<file path="src/rtl/com_param_bank.sv">
// Ring buffer of DEPTH fiducial-parameter records with addressed host reads.
// Latency: a record is stored on the hybd_done edge; a read answers one cycle after com_req.
// Backpressure: none. A read is always answered. A write when full drops the oldest record or is discarded, depending on OVERWRITE.
module com_param_bank #(
  parameter int PARAM_W           = 16,
  parameter int IN_W              = 16,
  parameter int SIGN_EXT          = 1,
  parameter int NUM_OF_PARAM      = 16,
  parameter int LOG2_NUM_OF_PARAM = 4,
  parameter int DEPTH             = 8,
  parameter int LOG2_DEPTH        = 3,
  parameter int OVERWRITE         = 1,
  parameter int OVF_W             = 8
) (
  input  logic                                    clk,
  input  logic                                    reset_n,
  input  logic                                    hybd_done,
  input  logic [NUM_OF_PARAM*IN_W-1:0]            param_i,
  input  logic                                    com_req,
  input  logic [LOG2_DEPTH+LOG2_NUM_OF_PARAM-1:0] addr_i,
  input  logic                                    com_pop,
  output logic                                    com_rdy,
  output logic [PARAM_W-1:0]                      data_o,
  output logic                                    com_err,
  output logic [LOG2_DEPTH:0]                     rec_cnt,
  output logic                                    full,
  output logic                                    empty,
  output logic [OVF_W-1:0]                        ovf_cnt
);

  localparam int REC_W = NUM_OF_PARAM * PARAM_W;
  localparam int CNT_W = LOG2_DEPTH + 1;
  localparam logic [CNT_W-1:0] CNT_FULL = CNT_W'(DEPTH);
  localparam logic [LOG2_NUM_OF_PARAM:0] LANE_LIM = (LOG2_NUM_OF_PARAM + 1)'(NUM_OF_PARAM);

  logic [REC_W-1:0]             mem [DEPTH];
  logic [REC_W-1:0]             rec_ext;
  logic [IN_W-1:0]              lane;
  logic [PARAM_W-1:0]           word;
  logic [LOG2_DEPTH-1:0]        wr_ptr;
  logic [LOG2_DEPTH-1:0]        rd_ptr;
  logic [CNT_W-1:0]             cnt_nxt;
  logic                         pop_ok;
  logic                         ovf_evt;
  logic                         do_wr;
  logic                         grow;
  logic                         rd_adv;
  logic [LOG2_DEPTH-1:0]        rd_off;
  logic [LOG2_NUM_OF_PARAM-1:0] rd_lane;
  logic [LOG2_DEPTH-1:0]        rd_slot;
  logic                         rd_vld;
  logic [PARAM_W-1:0]           rd_word;

  // Widen every input lane to the output word width (sign or zero fill)
  always_comb begin
    rec_ext = '0;
    lane    = '0;
    word    = '0;
    for (int k = 0; k < NUM_OF_PARAM; k++) begin
      lane             = param_i[k*IN_W +: IN_W];
      word             = '0;
      word[IN_W-1:0]   = lane;
      if (SIGN_EXT != 0 && lane[IN_W-1]) begin
        for (int b = IN_W; b < PARAM_W; b++) word[b] = 1'b1;
      end
      rec_ext[k*PARAM_W +: PARAM_W] = word;
    end
  end

  // A pop on a non-empty buffer frees a slot, so a simultaneous write never overflows
  assign pop_ok  = com_pop & ~empty;
  assign ovf_evt = hybd_done & full & ~pop_ok;
  assign do_wr   = hybd_done & ~(ovf_evt & (OVERWRITE == 0));
  assign grow    = do_wr & ~ovf_evt;
  assign rd_adv  = pop_ok | (ovf_evt & (OVERWRITE != 0));

  // Next occupancy: +1 on a net write, -1 on a net pop
  always_comb begin
    cnt_nxt = rec_cnt;
    if (grow && !pop_ok) begin
      cnt_nxt = rec_cnt + CNT_W'(1);
    end else if (pop_ok && !grow) begin
      cnt_nxt = rec_cnt - CNT_W'(1);
    end
  end

  // Read decode against the current (pre-edge) oldest pointer and occupancy
  assign rd_off  = addr_i[LOG2_DEPTH+LOG2_NUM_OF_PARAM-1:LOG2_NUM_OF_PARAM];
  assign rd_lane = addr_i[LOG2_NUM_OF_PARAM-1:0];
  assign rd_slot = rd_ptr + rd_off;
  assign rd_vld  = ({1'b0, rd_off} < rec_cnt) && ({1'b0, rd_lane} < LANE_LIM);
  assign rd_word = mem[rd_slot][int'(rd_lane)*PARAM_W +: PARAM_W];

  // Record storage; contents are never readable while empty so no reset is needed
  always_ff @(posedge clk) begin
    if (do_wr) mem[wr_ptr] <= rec_ext;
  end

  // Pointers, occupancy flags and saturating overflow counter
  always_ff @(posedge clk or negedge reset_n) begin
    if (!reset_n) begin
      wr_ptr  <= '0;
      rd_ptr  <= '0;
      rec_cnt <= '0;
      full    <= 1'b0;
      empty   <= 1'b1;
      ovf_cnt <= '0;
    end else begin
      if (do_wr)  wr_ptr <= wr_ptr + LOG2_DEPTH'(1);
      if (rd_adv) rd_ptr <= rd_ptr + LOG2_DEPTH'(1);
      rec_cnt <= cnt_nxt;
      full    <= (cnt_nxt == CNT_FULL);
      empty   <= (cnt_nxt == '0);
      if (ovf_evt && ovf_cnt != '1) ovf_cnt <= ovf_cnt + OVF_W'(1);
    end
  end

  // Registered read response; data and error hold while no request is answered
  always_ff @(posedge clk or negedge reset_n) begin
    if (!reset_n) begin
      com_rdy <= 1'b0;
      com_err <= 1'b0;
      data_o  <= '0;
    end else begin
      com_rdy <= com_req;
      if (com_req) begin
        com_err <= ~rd_vld;
        data_o  <= rd_vld ? rd_word : '0;
      end
    end
  end

endmodule

</file>
<file path="config.mk">
export PLATFORM = asap7
export DESIGN_NAME = com_param_bank
export DESIGN_NICKNAME = d
export VERILOG_FILES = /design/src/rtl/com_param_bank.sv
export SDC_FILE = /design/constraint.sdc
export NUM_CORES = 2
export LEC_CHECK = 0
export BUFFER_PORTS_ARGS = -buffer_cell BUFx2_ASAP7_75t_R
export CAP_MARGIN = 0
export CELL_PAD_IN_SITES_DETAIL_PLACEMENT = 1
export CELL_PAD_IN_SITES_GLOBAL_PLACEMENT = 1
export CORE_ASPECT_RATIO = 1.1
export CORE_UTILIZATION = 27
export CORNER = TC
export DETAILED_ROUTE_END_ITERATION = 10
export GPL_TIMING_DRIVEN = 0
export PLACE_DENSITY = 0.63
export SKIP_CTS_REPAIR_TIMING = 1
export SYNTH_ARGS = -nofsm -noshare
export SYNTH_HDL_FRONTEND = slang
export SYNTH_SLANG_ARGS = --single-unit
</file>
<file path="constraint.sdc">
# times in ps, capacitances in fF
create_clock -name clk -period 447 [get_ports clk]
set_clock_uncertainty 10 [all_clocks]
set_input_delay 44.7 -clock clk [delete_from_list [all_inputs] [get_ports clk]]
set_output_delay 44.7 -clock clk [all_outputs]
set_load 2 [all_outputs]
</file>
<file path="asap7_excerpts/config.mk">
# Excerpt of asap7/config.mk
# The design's config.mk overrides what is set with ?=.
export DONT_USE_CELLS          = *x1p*_ASAP7* *xp*_ASAP7*
export DONT_USE_CELLS          += SDF* ICG*
export MIN_ROUTING_LAYER       ?= M2
export MIN_CLK_ROUTING_LAYER   ?= M4
export MAX_ROUTING_LAYER       ?= M7
</file>
<file path="asap7_excerpts/tech.lef">
# Excerpt of asap7/lef/asap7_tech_1x_201209.lef
LAYER M2
  TYPE ROUTING ;
  DIRECTION HORIZONTAL ;
  WIDTH 0.018 ;
  PITCH 0.045 0.036 ;
END M2
LAYER M3
  TYPE ROUTING ;
  DIRECTION VERTICAL ;
  PITCH 0.036 ;
  WIDTH 0.018 ;
END M3
LAYER M4
  TYPE ROUTING ;
  DIRECTION HORIZONTAL ;
  PITCH 0.048 ;
  WIDTH 0.024 ;
END M4
LAYER M5
  TYPE ROUTING ;
  DIRECTION VERTICAL ;
  PITCH 0.048 ;
  WIDTH 0.024 ;
END M5
LAYER M6
  TYPE ROUTING ;
  DIRECTION HORIZONTAL ;
  PITCH 0.064 ;
  WIDTH 0.032 ;
END M6
LAYER M7
  TYPE ROUTING ;
  DIRECTION VERTICAL ;
  PITCH 0.064 ;
  WIDTH 0.032 ;
  TYPE ROUTING ;
  DIRECTION VERTICAL ;
END M7
# Excerpt of asap7/lef/asap7sc7p5t_28_R_1x_220121a.lef
SITE asap7sc7p5t
  CLASS CORE ;
  SIZE 0.054 BY 0.270 ;
END asap7sc7p5t
</file>
<file path="asap7_excerpts/setRC.tcl">
# Excerpt of asap7/setRC.tcl
# Resistance in kohm and capacitance in fF, per um of wire. Final timing uses extracted values instead.
set_layer_rc -layer M2 -resistance 4.62311E-02 -capacitance 1.84542E-01
set_layer_rc -layer M3 -resistance 3.63251E-02 -capacitance 1.53955E-01
set_layer_rc -layer M4 -resistance 2.03083E-02 -capacitance 1.89434E-01
set_layer_rc -layer M5 -resistance 1.93005E-02 -capacitance 1.71593E-01
set_layer_rc -layer M6 -resistance 1.18619E-02 -capacitance 1.76146E-01
set_layer_rc -layer M7 -resistance 1.25311E-02 -capacitance 1.47030E-01
set_wire_rc -signal -resistance 3.23151E-02 -capacitance 1.73323E-01
set_wire_rc -clock -resistance 5.13971E-02 -capacitance 1.44549E-01
</file>
<file path="asap7_excerpts/cells.lib">
/* An excerpt, not the whole library; the values are those that the flow read. Cells: for some kinds
   of gate, the type with the most total area after synthesis. Some cells of the worst setup path
   after synthesis are included. Some of that path's arcs have their delay table, with only the
   index points near the path's slews and loads. Of an arc's conditions, only those that set its
   delay on the path are kept. The other tables are samples, cut to their first index points. Units
   and nominal conditions, the same in each file, are given once. Other cells, attributes and tables
   are omitted. */
/* asap7/lib/NLDM/asap7sc7p5t_AO_RVT_TT_nldm_211120.lib.gz */
library (asap7sc7p5t_AO_RVT_TT_nldm_211120) {
  delay_model : table_lookup;
  capacitive_load_unit (1,ff);
  leakage_power_unit : "1pW";
  time_unit : "1ps";
  voltage_unit : "1V";
  nom_temperature : 25;
  nom_voltage : 0.7;
  operating_conditions (PVT_0P7V_25C) {
    process : 1;
    temperature : 25;
    voltage : 0.7;
  }
  lu_table_template (delay_template_7x7_x1) {
    variable_1 : input_net_transition;
    variable_2 : total_output_net_capacitance;
  }
  power_lut_template (power_template_7x7_x1) {
    variable_1 : input_transition_time;
    variable_2 : total_output_net_capacitance;
  }
  cell (AO21x1_ASAP7_75t_R) {
    area : 0.08748;
    leakage_power () {
      value : 121.333;
    }
    pin (Y) {
      direction : output;
      function : "(A1 * A2) + (B)";
      internal_power () {
        related_pin : "B";
        when : "(!A1 * !A2)";
        rise_power (power_template_7x7_x1) {
          index_1 ("5, 10");
          index_2 ("0.72, 1.44");
          values ( \
            "0.101072, 0.105126", \
            "0.096912, 0.100737" \
          );
        }
      }
    }
    pin (A1) {
      direction : input;
      capacitance : 0.556025;
    }
    pin (A2) {
      direction : input;
      capacitance : 0.57002;
    }
    pin (B) {
      direction : input;
      capacitance : 0.570737;
    }
  }
  cell (AO221x1_ASAP7_75t_R) {
    area : 0.1458;
    pin (Y) {
      direction : output;
      function : "(A1 * A2) + (B1 * B2) + (C)";
      timing () {
        related_pin : "B1";
        timing_sense : positive_unate;
        timing_type : combinational;
        when : "(A1 * !A2 * B2 * !C)";
        cell_rise (delay_template_7x7_x1) {
          index_1 ("10, 20, 40");
          index_2 ("0.72, 1.44");
          values ( \
            "24.4789, 28.224", \
            "27.6661, 31.3968", \
            "33.2897, 37.0929" \
          );
        }
      }
    }
    pin (A1) {
      direction : input;
      capacitance : 0.47191;
    }
    pin (A2) {
      direction : input;
      capacitance : 0.437606;
    }
    pin (B1) {
      direction : input;
      capacitance : 0.517836;
    }
    pin (B2) {
      direction : input;
      capacitance : 0.484954;
    }
    pin (C) {
      direction : input;
      capacitance : 0.481658;
    }
  }
}
/* asap7/lib/NLDM/asap7sc7p5t_INVBUF_RVT_TT_nldm_220122.lib.gz */
library (asap7sc7p5t_INVBUF_RVT_TT_nldm_211120) {
  lu_table_template (delay_template_7x7_x1) {
    variable_1 : input_net_transition;
    variable_2 : total_output_net_capacitance;
  }
  cell (BUFx6f_ASAP7_75t_R) {
    area : 0.1458;
    pin (Y) {
      direction : output;
      function : "A";
      timing () {
        related_pin : "A";
        timing_sense : positive_unate;
        timing_type : combinational;
        cell_fall (delay_template_7x7_x1) {
          index_1 ("10, 20");
          index_2 ("2.88, 5.76, 11.52");
          values ( \
            "17.6858, 19.9362, 23.7036", \
            "21.2604, 23.4789, 27.2467" \
          );
        }
      }
    }
    pin (A) {
      direction : input;
      capacitance : 1.20287;
    }
  }
  cell (INVx1_ASAP7_75t_R) {
    area : 0.04374;
    pin (Y) {
      direction : output;
      function : "!A";
      timing () {
        related_pin : "A";
        timing_sense : negative_unate;
        timing_type : combinational;
        cell_rise (delay_template_7x7_x1) {
          index_1 ("40, 80, 160");
          index_2 ("1.44, 2.88");
          values ( \
            "20.6986, 28.2361", \
            "28.1233, 38.7407", \
            "38.3047, 53.061" \
          );
        }
      }
    }
    pin (A) {
      direction : input;
      capacitance : 0.619928;
    }
  }
}
/* asap7/lib/NLDM/asap7sc7p5t_SEQ_RVT_TT_nldm_220123.lib */
library (asap7sc7p5t_SEQ_RVT_TT_nldm_220123) {
  lu_table_template (delay_template_7x7) {
    variable_1 : input_net_transition;
    variable_2 : total_output_net_capacitance;
  }
  power_lut_template (passive_power_template_7x1) {
    variable_1 : input_transition_time;
  }
  cell (DFFASRHQNx1_ASAP7_75t_R) {
    area : 0.37908;
    pin (QN) {
      direction : output;
      function : "IQN";
      timing () {
        related_pin : "CLK";
        timing_sense : non_unate;
        timing_type : rising_edge;
        cell_fall (delay_template_7x7) {
          index_1 ("5, 10");
          index_2 ("2.88, 5.76, 11.52");
          values ( \
            "67.2161, 80.6453, 102.26", \
            "68.9454, 82.3745, 103.994" \
          );
        }
      }
    }
    pin (CLK) {
      direction : input;
      capacitance : 0.462899;
    }
    pin (D) {
      direction : input;
      capacitance : 0.561679;
    }
    pin (RESETN) {
      direction : input;
      capacitance : 0.73979;
    }
    pin (SETN) {
      direction : input;
      capacitance : 1.07945;
    }
    ff (IQN,IQNN) {
      clear : "!SETN";
      clocked_on : "CLK";
      next_state : "!D";
      preset : "!RESETN";
    }
  }
  cell (DFFHQNx1_ASAP7_75t_R) {
    area : 0.2916;
    leakage_power () {
      value : 229.737;
    }
    pin (QN) {
      direction : output;
      function : "IQN";
    }
    pin (CLK) {
      direction : input;
      capacitance : 0.474736;
      internal_power () {
        when : "(!D * !QN)";
        fall_power (passive_power_template_7x1) {
          index_1 ("5, 10, 20");
          values ( \
            "0.573837, 0.570405, 0.564506" \
          );
        }
      }
    }
    pin (D) {
      direction : input;
      capacitance : 0.558822;
    }
    ff (IQN,IQNN) {
      clocked_on : "CLK";
      next_state : "!D";
    }
  }
}
/* asap7/lib/NLDM/asap7sc7p5t_SIMPLE_RVT_TT_nldm_211120.lib.gz */
library (asap7sc7p5t_SIMPLE_RVT_TT_nldm_211120) {
  lu_table_template (delay_template_7x7_x1) {
    variable_1 : input_net_transition;
    variable_2 : total_output_net_capacitance;
  }
  cell (AND3x1_ASAP7_75t_R) {
    area : 0.08748;
    leakage_power () {
      value : 100.76;
    }
    pin (Y) {
      direction : output;
      function : "(A * B * C)";
      timing () {
        related_pin : "B";
        timing_sense : positive_unate;
        timing_type : combinational;
        cell_fall (delay_template_7x7_x1) {
          index_1 ("20, 40, 80");
          index_2 ("0.72, 1.44");
          values ( \
            "19.7583, 22.4385", \
            "24.8667, 27.6454", \
            "31.8246, 34.7575" \
          );
        }
      }
    }
    pin (A) {
      direction : input;
      capacitance : 0.589755;
    }
    pin (B) {
      direction : input;
      capacitance : 0.553015;
    }
    pin (C) {
      direction : input;
      capacitance : 0.55229;
    }
  }
  cell (FAx1_ASAP7_75t_R) {
    area : 0.20412;
    pin (CON) {
      direction : output;
      function : "(!A * !B) + (!A * !CI) + (!B * !CI)";
      timing () {
        related_pin : "CI";
        timing_sense : negative_unate;
        timing_type : combinational;
        when : "(!A * B)";
        cell_rise (delay_template_7x7_x1) {
          index_1 ("10, 20");
          index_2 ("1.44, 2.88");
          values ( \
            "25.8776, 37.3081", \
            "28.9828, 40.3977" \
          );
        }
      }
    }
    pin (SN) {
      direction : output;
      function : "(A * B * !CI) + (A * !B * CI) + (!A * B * CI) + (!A * !B * !CI)";
    }
    pin (A) {
      direction : input;
      capacitance : 1.82696;
    }
    pin (B) {
      direction : input;
      capacitance : 1.99671;
    }
    pin (CI) {
      direction : input;
      capacitance : 1.49446;
    }
  }
  cell (NAND2x1_ASAP7_75t_R) {
    area : 0.08748;
    pin (Y) {
      direction : output;
      function : "(!A) + (!B)";
      timing () {
        related_pin : "A";
        timing_sense : negative_unate;
        timing_type : combinational;
        cell_fall (delay_template_7x7_x1) {
          index_1 ("20, 40");
          index_2 ("1.44, 2.88, 5.76");
          values ( \
            "13.1409, 17.5877, 25.8649", \
            "16.3091, 21.5071, 30.6774" \
          );
        }
      }
    }
    pin (A) {
      direction : input;
      capacitance : 0.990183;
    }
    pin (B) {
      direction : input;
      capacitance : 0.990331;
    }
  }
  cell (NOR2x1_ASAP7_75t_R) {
    area : 0.08748;
    leakage_power () {
      value : 82.0628;
    }
    pin (Y) {
      direction : output;
      function : "(!A * !B)";
    }
    pin (A) {
      direction : input;
      capacitance : 1.00136;
    }
    pin (B) {
      direction : input;
      capacitance : 1.01718;
    }
  }
}
</file>
Use of the excerpt's cells after synthesis
Cells by type: DFFHQNx1 (count 2048, area 597.197 µm²); AO21x1 (count 2112, area 184.758 µm²); NOR2x1 (count 1987, area 173.823 µm²); AND3x1 (count 1265, area 110.662 µm²); NAND2x1 (count 530, area 46.364 µm²); INVx1 (count 380, area 16.621 µm²); DFFASRHQNx1 (count 38, area 14.405 µm²); AO221x1 (count 48, area 6.998 µm²); FAx1 (count 1, area 0.204 µm²); BUFx6f (count 1, area 0.146 µm²); other types (27) (count 2056, area 195.314 µm²); all cells (count 10466, area 1346.492 µm²).

Worst setup path after synthesis, arc by arc
OpenSTA, ideal clock, no wires.

Kind: flip-flop to flip-flop. Clock arrival at the launching flip-flop: 0.0 ps.

Arcs: DFFASRHQNx1 (timing arc CLK to QN, transitions rise to fall, slew at the input 0.0 ps, fanout 5, load 4.75 fF, cell delay 74.2 ps, arrival at the output 74.2 ps); INVx1 (timing arc A to Y, transitions fall to rise, slew at the input 50.0 ps, fanout 2, load 1.96 fF, cell delay 25.5 ps, arrival at the output 99.7 ps); NAND2x1 (timing arc A to Y, transitions rise to fall, slew at the input 29.7 ps, fanout 1, load 1.49 fF, cell delay 14.9 ps, arrival at the output 114.6 ps); FAx1 (timing arc CI to CON, transitions fall to rise, slew at the input 15.3 ps, fanout 1, load 1.51 fF, cell delay 28.0 ps, arrival at the output 142.6 ps); FAx1 (timing arc CON to SN, transitions rise to fall, slew at the input 50.7 ps, fanout 1, load 0.63 fF, cell delay 19.1 ps, arrival at the output 161.7 ps); BUFx3 (timing arc A to Y, transitions fall to fall, slew at the input 26.9 ps, fanout 7, load 5.54 fF, cell delay 29.9 ps, arrival at the output 191.6 ps); BUFx6f (timing arc A to Y, transitions fall to fall, slew at the input 17.3 ps, fanout 10, load 5.53 fF, cell delay 22.4 ps, arrival at the output 214.0 ps); BUFx2 (timing arc A to Y, transitions fall to fall, slew at the input 11.1 ps, fanout 10, load 6.35 fF, cell delay 29.9 ps, arrival at the output 243.9 ps); BUFx2 (timing arc A to Y, transitions fall to fall, slew at the input 25.6 ps, fanout 10, load 5.37 fF, cell delay 33.2 ps, arrival at the output 277.0 ps); BUFx2 (timing arc A to Y, transitions fall to fall, slew at the input 22.6 ps, fanout 10, load 5.41 fF, cell delay 32.3 ps, arrival at the output 309.3 ps); AND3x1 (timing arc B to Y, transitions fall to fall, slew at the input 22.7 ps, fanout 1, load 0.51 fF, cell delay 19.6 ps, arrival at the output 328.9 ps); OR5x1 (timing arc E to Y, transitions fall to fall, slew at the input 7.3 ps, fanout 1, load 0.95 fF, cell delay 47.4 ps, arrival at the output 376.3 ps); NAND2x1 (timing arc A to Y, transitions fall to rise, slew at the input 17.9 ps, fanout 1, load 0.44 fF, cell delay 13.8 ps, arrival at the output 390.2 ps); AO221x1 (timing arc A2 to Y, transitions rise to rise, slew at the input 13.0 ps, fanout 1, load 0.52 fF, cell delay 26.9 ps, arrival at the output 417.1 ps); AO221x1 (timing arc B1 to Y, transitions rise to rise, slew at the input 12.0 ps, fanout 1, load 0.56 fF, cell delay 24.3 ps, arrival at the output 441.4 ps).

Arrival: 441.4 ps. Data required time: 415.7 ps. Slack: -25.7 ps.

==> impl_results.md <==
* Mapped Cells at approximately 10000
* DR iter-0 viols at 2720
* TritonRoute pass-1 iters at 6
* Failing checks: setup timing
* N_diodes at 0
* Die height at about 76 um
* CTS tree: done
* Post-synth ARST share at around 1.8%
* WHS at roughly 6.8 ps
* P_sw at about 0.015 W
* Largest cells by area after synthesis: DFFHQNx1 44%, AO21x1 14%, NOR2x1 13%, AND3x1 8.2%, BUFx2 5.0%
* Post-route ant nets at 0
* Final Hold Viols at 0
* Critical path capture point type: register
* Gpl congestion at around 0.63
* Grt ovf at 0
* Least-Margin Pin Slew at roughly 140 ps
* Share of the synthesized area in the top cell type at roughly 44%
* DRC errors left at 0
* Full die area at 5270 sq um
* Clk root buf: BUFx16f
* Critical path type: register to register
* Final period utilization at 124%
* CP required at around 550 ps
* Flop pwr share at roughly a third
* Largest area contributor in the netlist: DFFHQNx1
* Unique masters post-synth at 37
* Hpwl dp at roughly 40 mm
* Clock power frac at 14.2%
* Mean area per synthesized cell at 0.129 sq um
* WL/cell at approximately 4.2 um
* Top post-synthesis cells by count: 2112 x AO21x1, 2048 x DFFHQNx1, 1987 x NOR2x1, 1265 x AND3x1, 927 x BUFx2
* Pwr/cell area at approximately 24000 nW/um^2
* Final Slew Violations at 0
* Area grow syn2layout at 17.7%
* Final WS setup at -109 ps
* Max-slew headroom at a little under three fifths
* Final min period at roughly 560 ps
* Vias in the first global route at roughly 90000
* Initial Util at 27.1%
* Worst skew pair latency at between 100 and 150 ps
* Rows at around 270
* Most frequent cell after synthesis: AO21x1
* Switching share of power at between 30% and 40%
* Core footprint at ~5000 sq um
* Maximum fanout along the worst path at 10
* Chip width at 69.3 um
* Startpoint Class: register
* Hold Crit Class: input port to register
* Post-Syn Area at approximately 1300 sq um
* Routed WL at ~56 mm
* Top FF cell, synth: DFFHQNx1
* Largest net degree at the start of global routing at 39
* I/O pin count at 300
* Max Root-Sink Buffers at 4
* Peak supply drop at between 8 and 9 mV
* FF+latch count, synth at between 2000 and 2500
* Overall power at between 0.03 and 0.04 W
* Synth warnings at 1
* Post-Layout Cell Count at roughly 13000
* Seq/Total Area, Yosys at approximately 45%
* LEAKAGE at roughly 1300 nW
* Status: finished, violations left
* Max-cap violations at 0
* Share of layout cells above drive strength 1 at 28.2%
* First-pass GRT wire length at a little over 70 mm
* Via/cell ratio at between 8 and 9
* H-Tree Depth at 3
* Clk sinks at roughly 2100
* RSZ-0062 raised after global routing: true
* Max Clk Rate at 1800 MHz
* Total Nets Final at roughly 13000
* I/O Buffers at a little under 300
* Cell count after placement at between 10000 and 15000
* Global Route Usage Sum at about an eighth
* Vias at 115236
* CTS Buf Count at 122
* Cell internal pwr at approximately 0.023 W
* CTS clk-pin slew, worst paths at ~17 ps
* Arrival @ worst endpoint at between 600 and 700 ps
* Comb power frac at roughly 52%
* Setup violators final at 16
[power groups by stage]
| stage | registers [W] | logic (W) | clock network, W |
|---|---|---|---|
| after floorplan | 0.0129 | 0.0141 | 0 |
| after global placement | 0.0131 | 0.0183 | 0 |
| after detailed placement | 0.0131 | 0.0183 | 0 |
| after CTS | 0.0129 | 0.0184 | 0.00542 |
| after global routing | 0.0131 | 0.0203 | 0.00558 |
| final | 0.0129 | 0.0199 | 0.00542 |
[layer usage]
layer / global-route usage [%] / wire, um / share of wire, %
M3: 23.8 / 27200 / 49
M6: 0 / 6 / 0.011
M4: 4.73 / 6580 / 12
M2: 26.1 / 20400 / 36
M5: 3.22 / 1690 / 3.0
M7: 0.0654 / 32 / 0.057
[final timing paths]
kind	from	end	slack [ps]	depth (start not counted)
worst max-delay path	rd_ptr[0]	data_o[7]	-109	10
worst min-delay path	param_i[50]	mem[4][50]	7	6
worst max register to register	rd_ptr[0]	data_o[7]	-109	10
worst min register to register	ovf_cnt[7]	ovf_cnt[7]	48	1
max in group asynchronous	reset_n	data_o[2]	299	8
min in group asynchronous	reset_n	rec_cnt[3]	21	7
[registers in the layout, indices dropped and copies added, names as in the netlist]
| register | cells |
|---|---|
| com_rdy | 1 |
| mem | 2048 |
| wr_ptr | 3 |
| rd_ptr | 3 |
| com_err | 1 |
| data_o | 16 |
| rec_cnt | 4 |
| ovf_cnt | 8 |
| empty | 1 |
| full | 1 |
[cell usage in the layout, fill, tap and decap left out, types with 118 or more instances in the layout]
cell,count
AND2x2,118
AND3x1,1265
AO21x1,2112
BUFx2,2559
BUFx24,123
DFFHQNx1,2048
INVx1,379
NAND2x1,529
NOR2x1,1987
OA211x2,336
OR5x1,313
[through the flow]
stage                     setup slack, ps  util, %  instance area [sq um]  TNS, ps
after floorplan                     -12.8        -                   1350     -201
after global placement               -181     28.1                   1400    -2742
after detailed placement             -180     28.1                   1400    -2755
after CTS                            -189     29.4                   1470    -2850
after global routing                 -113     31.8                   1580    -1728
final                                -109     31.8                   1580    -1608
[critical path, cell delays in order (launching register included)]
cell         delay [ps]
DFFASRHQNx1          64
BUFx3                27
XNOR2x2              52
BUFx2                48
BUFx2                58
BUFx2                64
AND3x1               34
OR5x1                52
NAND2x1              24
AO221x1              35
AO221x1              28
[area by class of cell]
cell class,count,area [sq um]
buffer,947,79.1
multi-input combinational,7050,649
clock buffer,193,65.4
inverter,381,16.8
sequential,2086,612
fill,27529,3390
timing repair buffer,1807,134
tap,824,24.0
clock inverter,25,3.73
tie,38,1.66
[kinds of logic after synthesis]
kind of cell               after synthesis  synth area share (%)
and+or+nand+nor                       4380                  29.2
xor gates and xnor gates                18                 0.217
AOI/OAI and AO/OA                     2650                  18.7
other                                    1               0.00325
DFF                                   2086                  45.4
buffers and inverters                 1329                  6.40
adders and majority gates                2                0.0249
No activity file was read; power rests on OpenSTA's default activity.
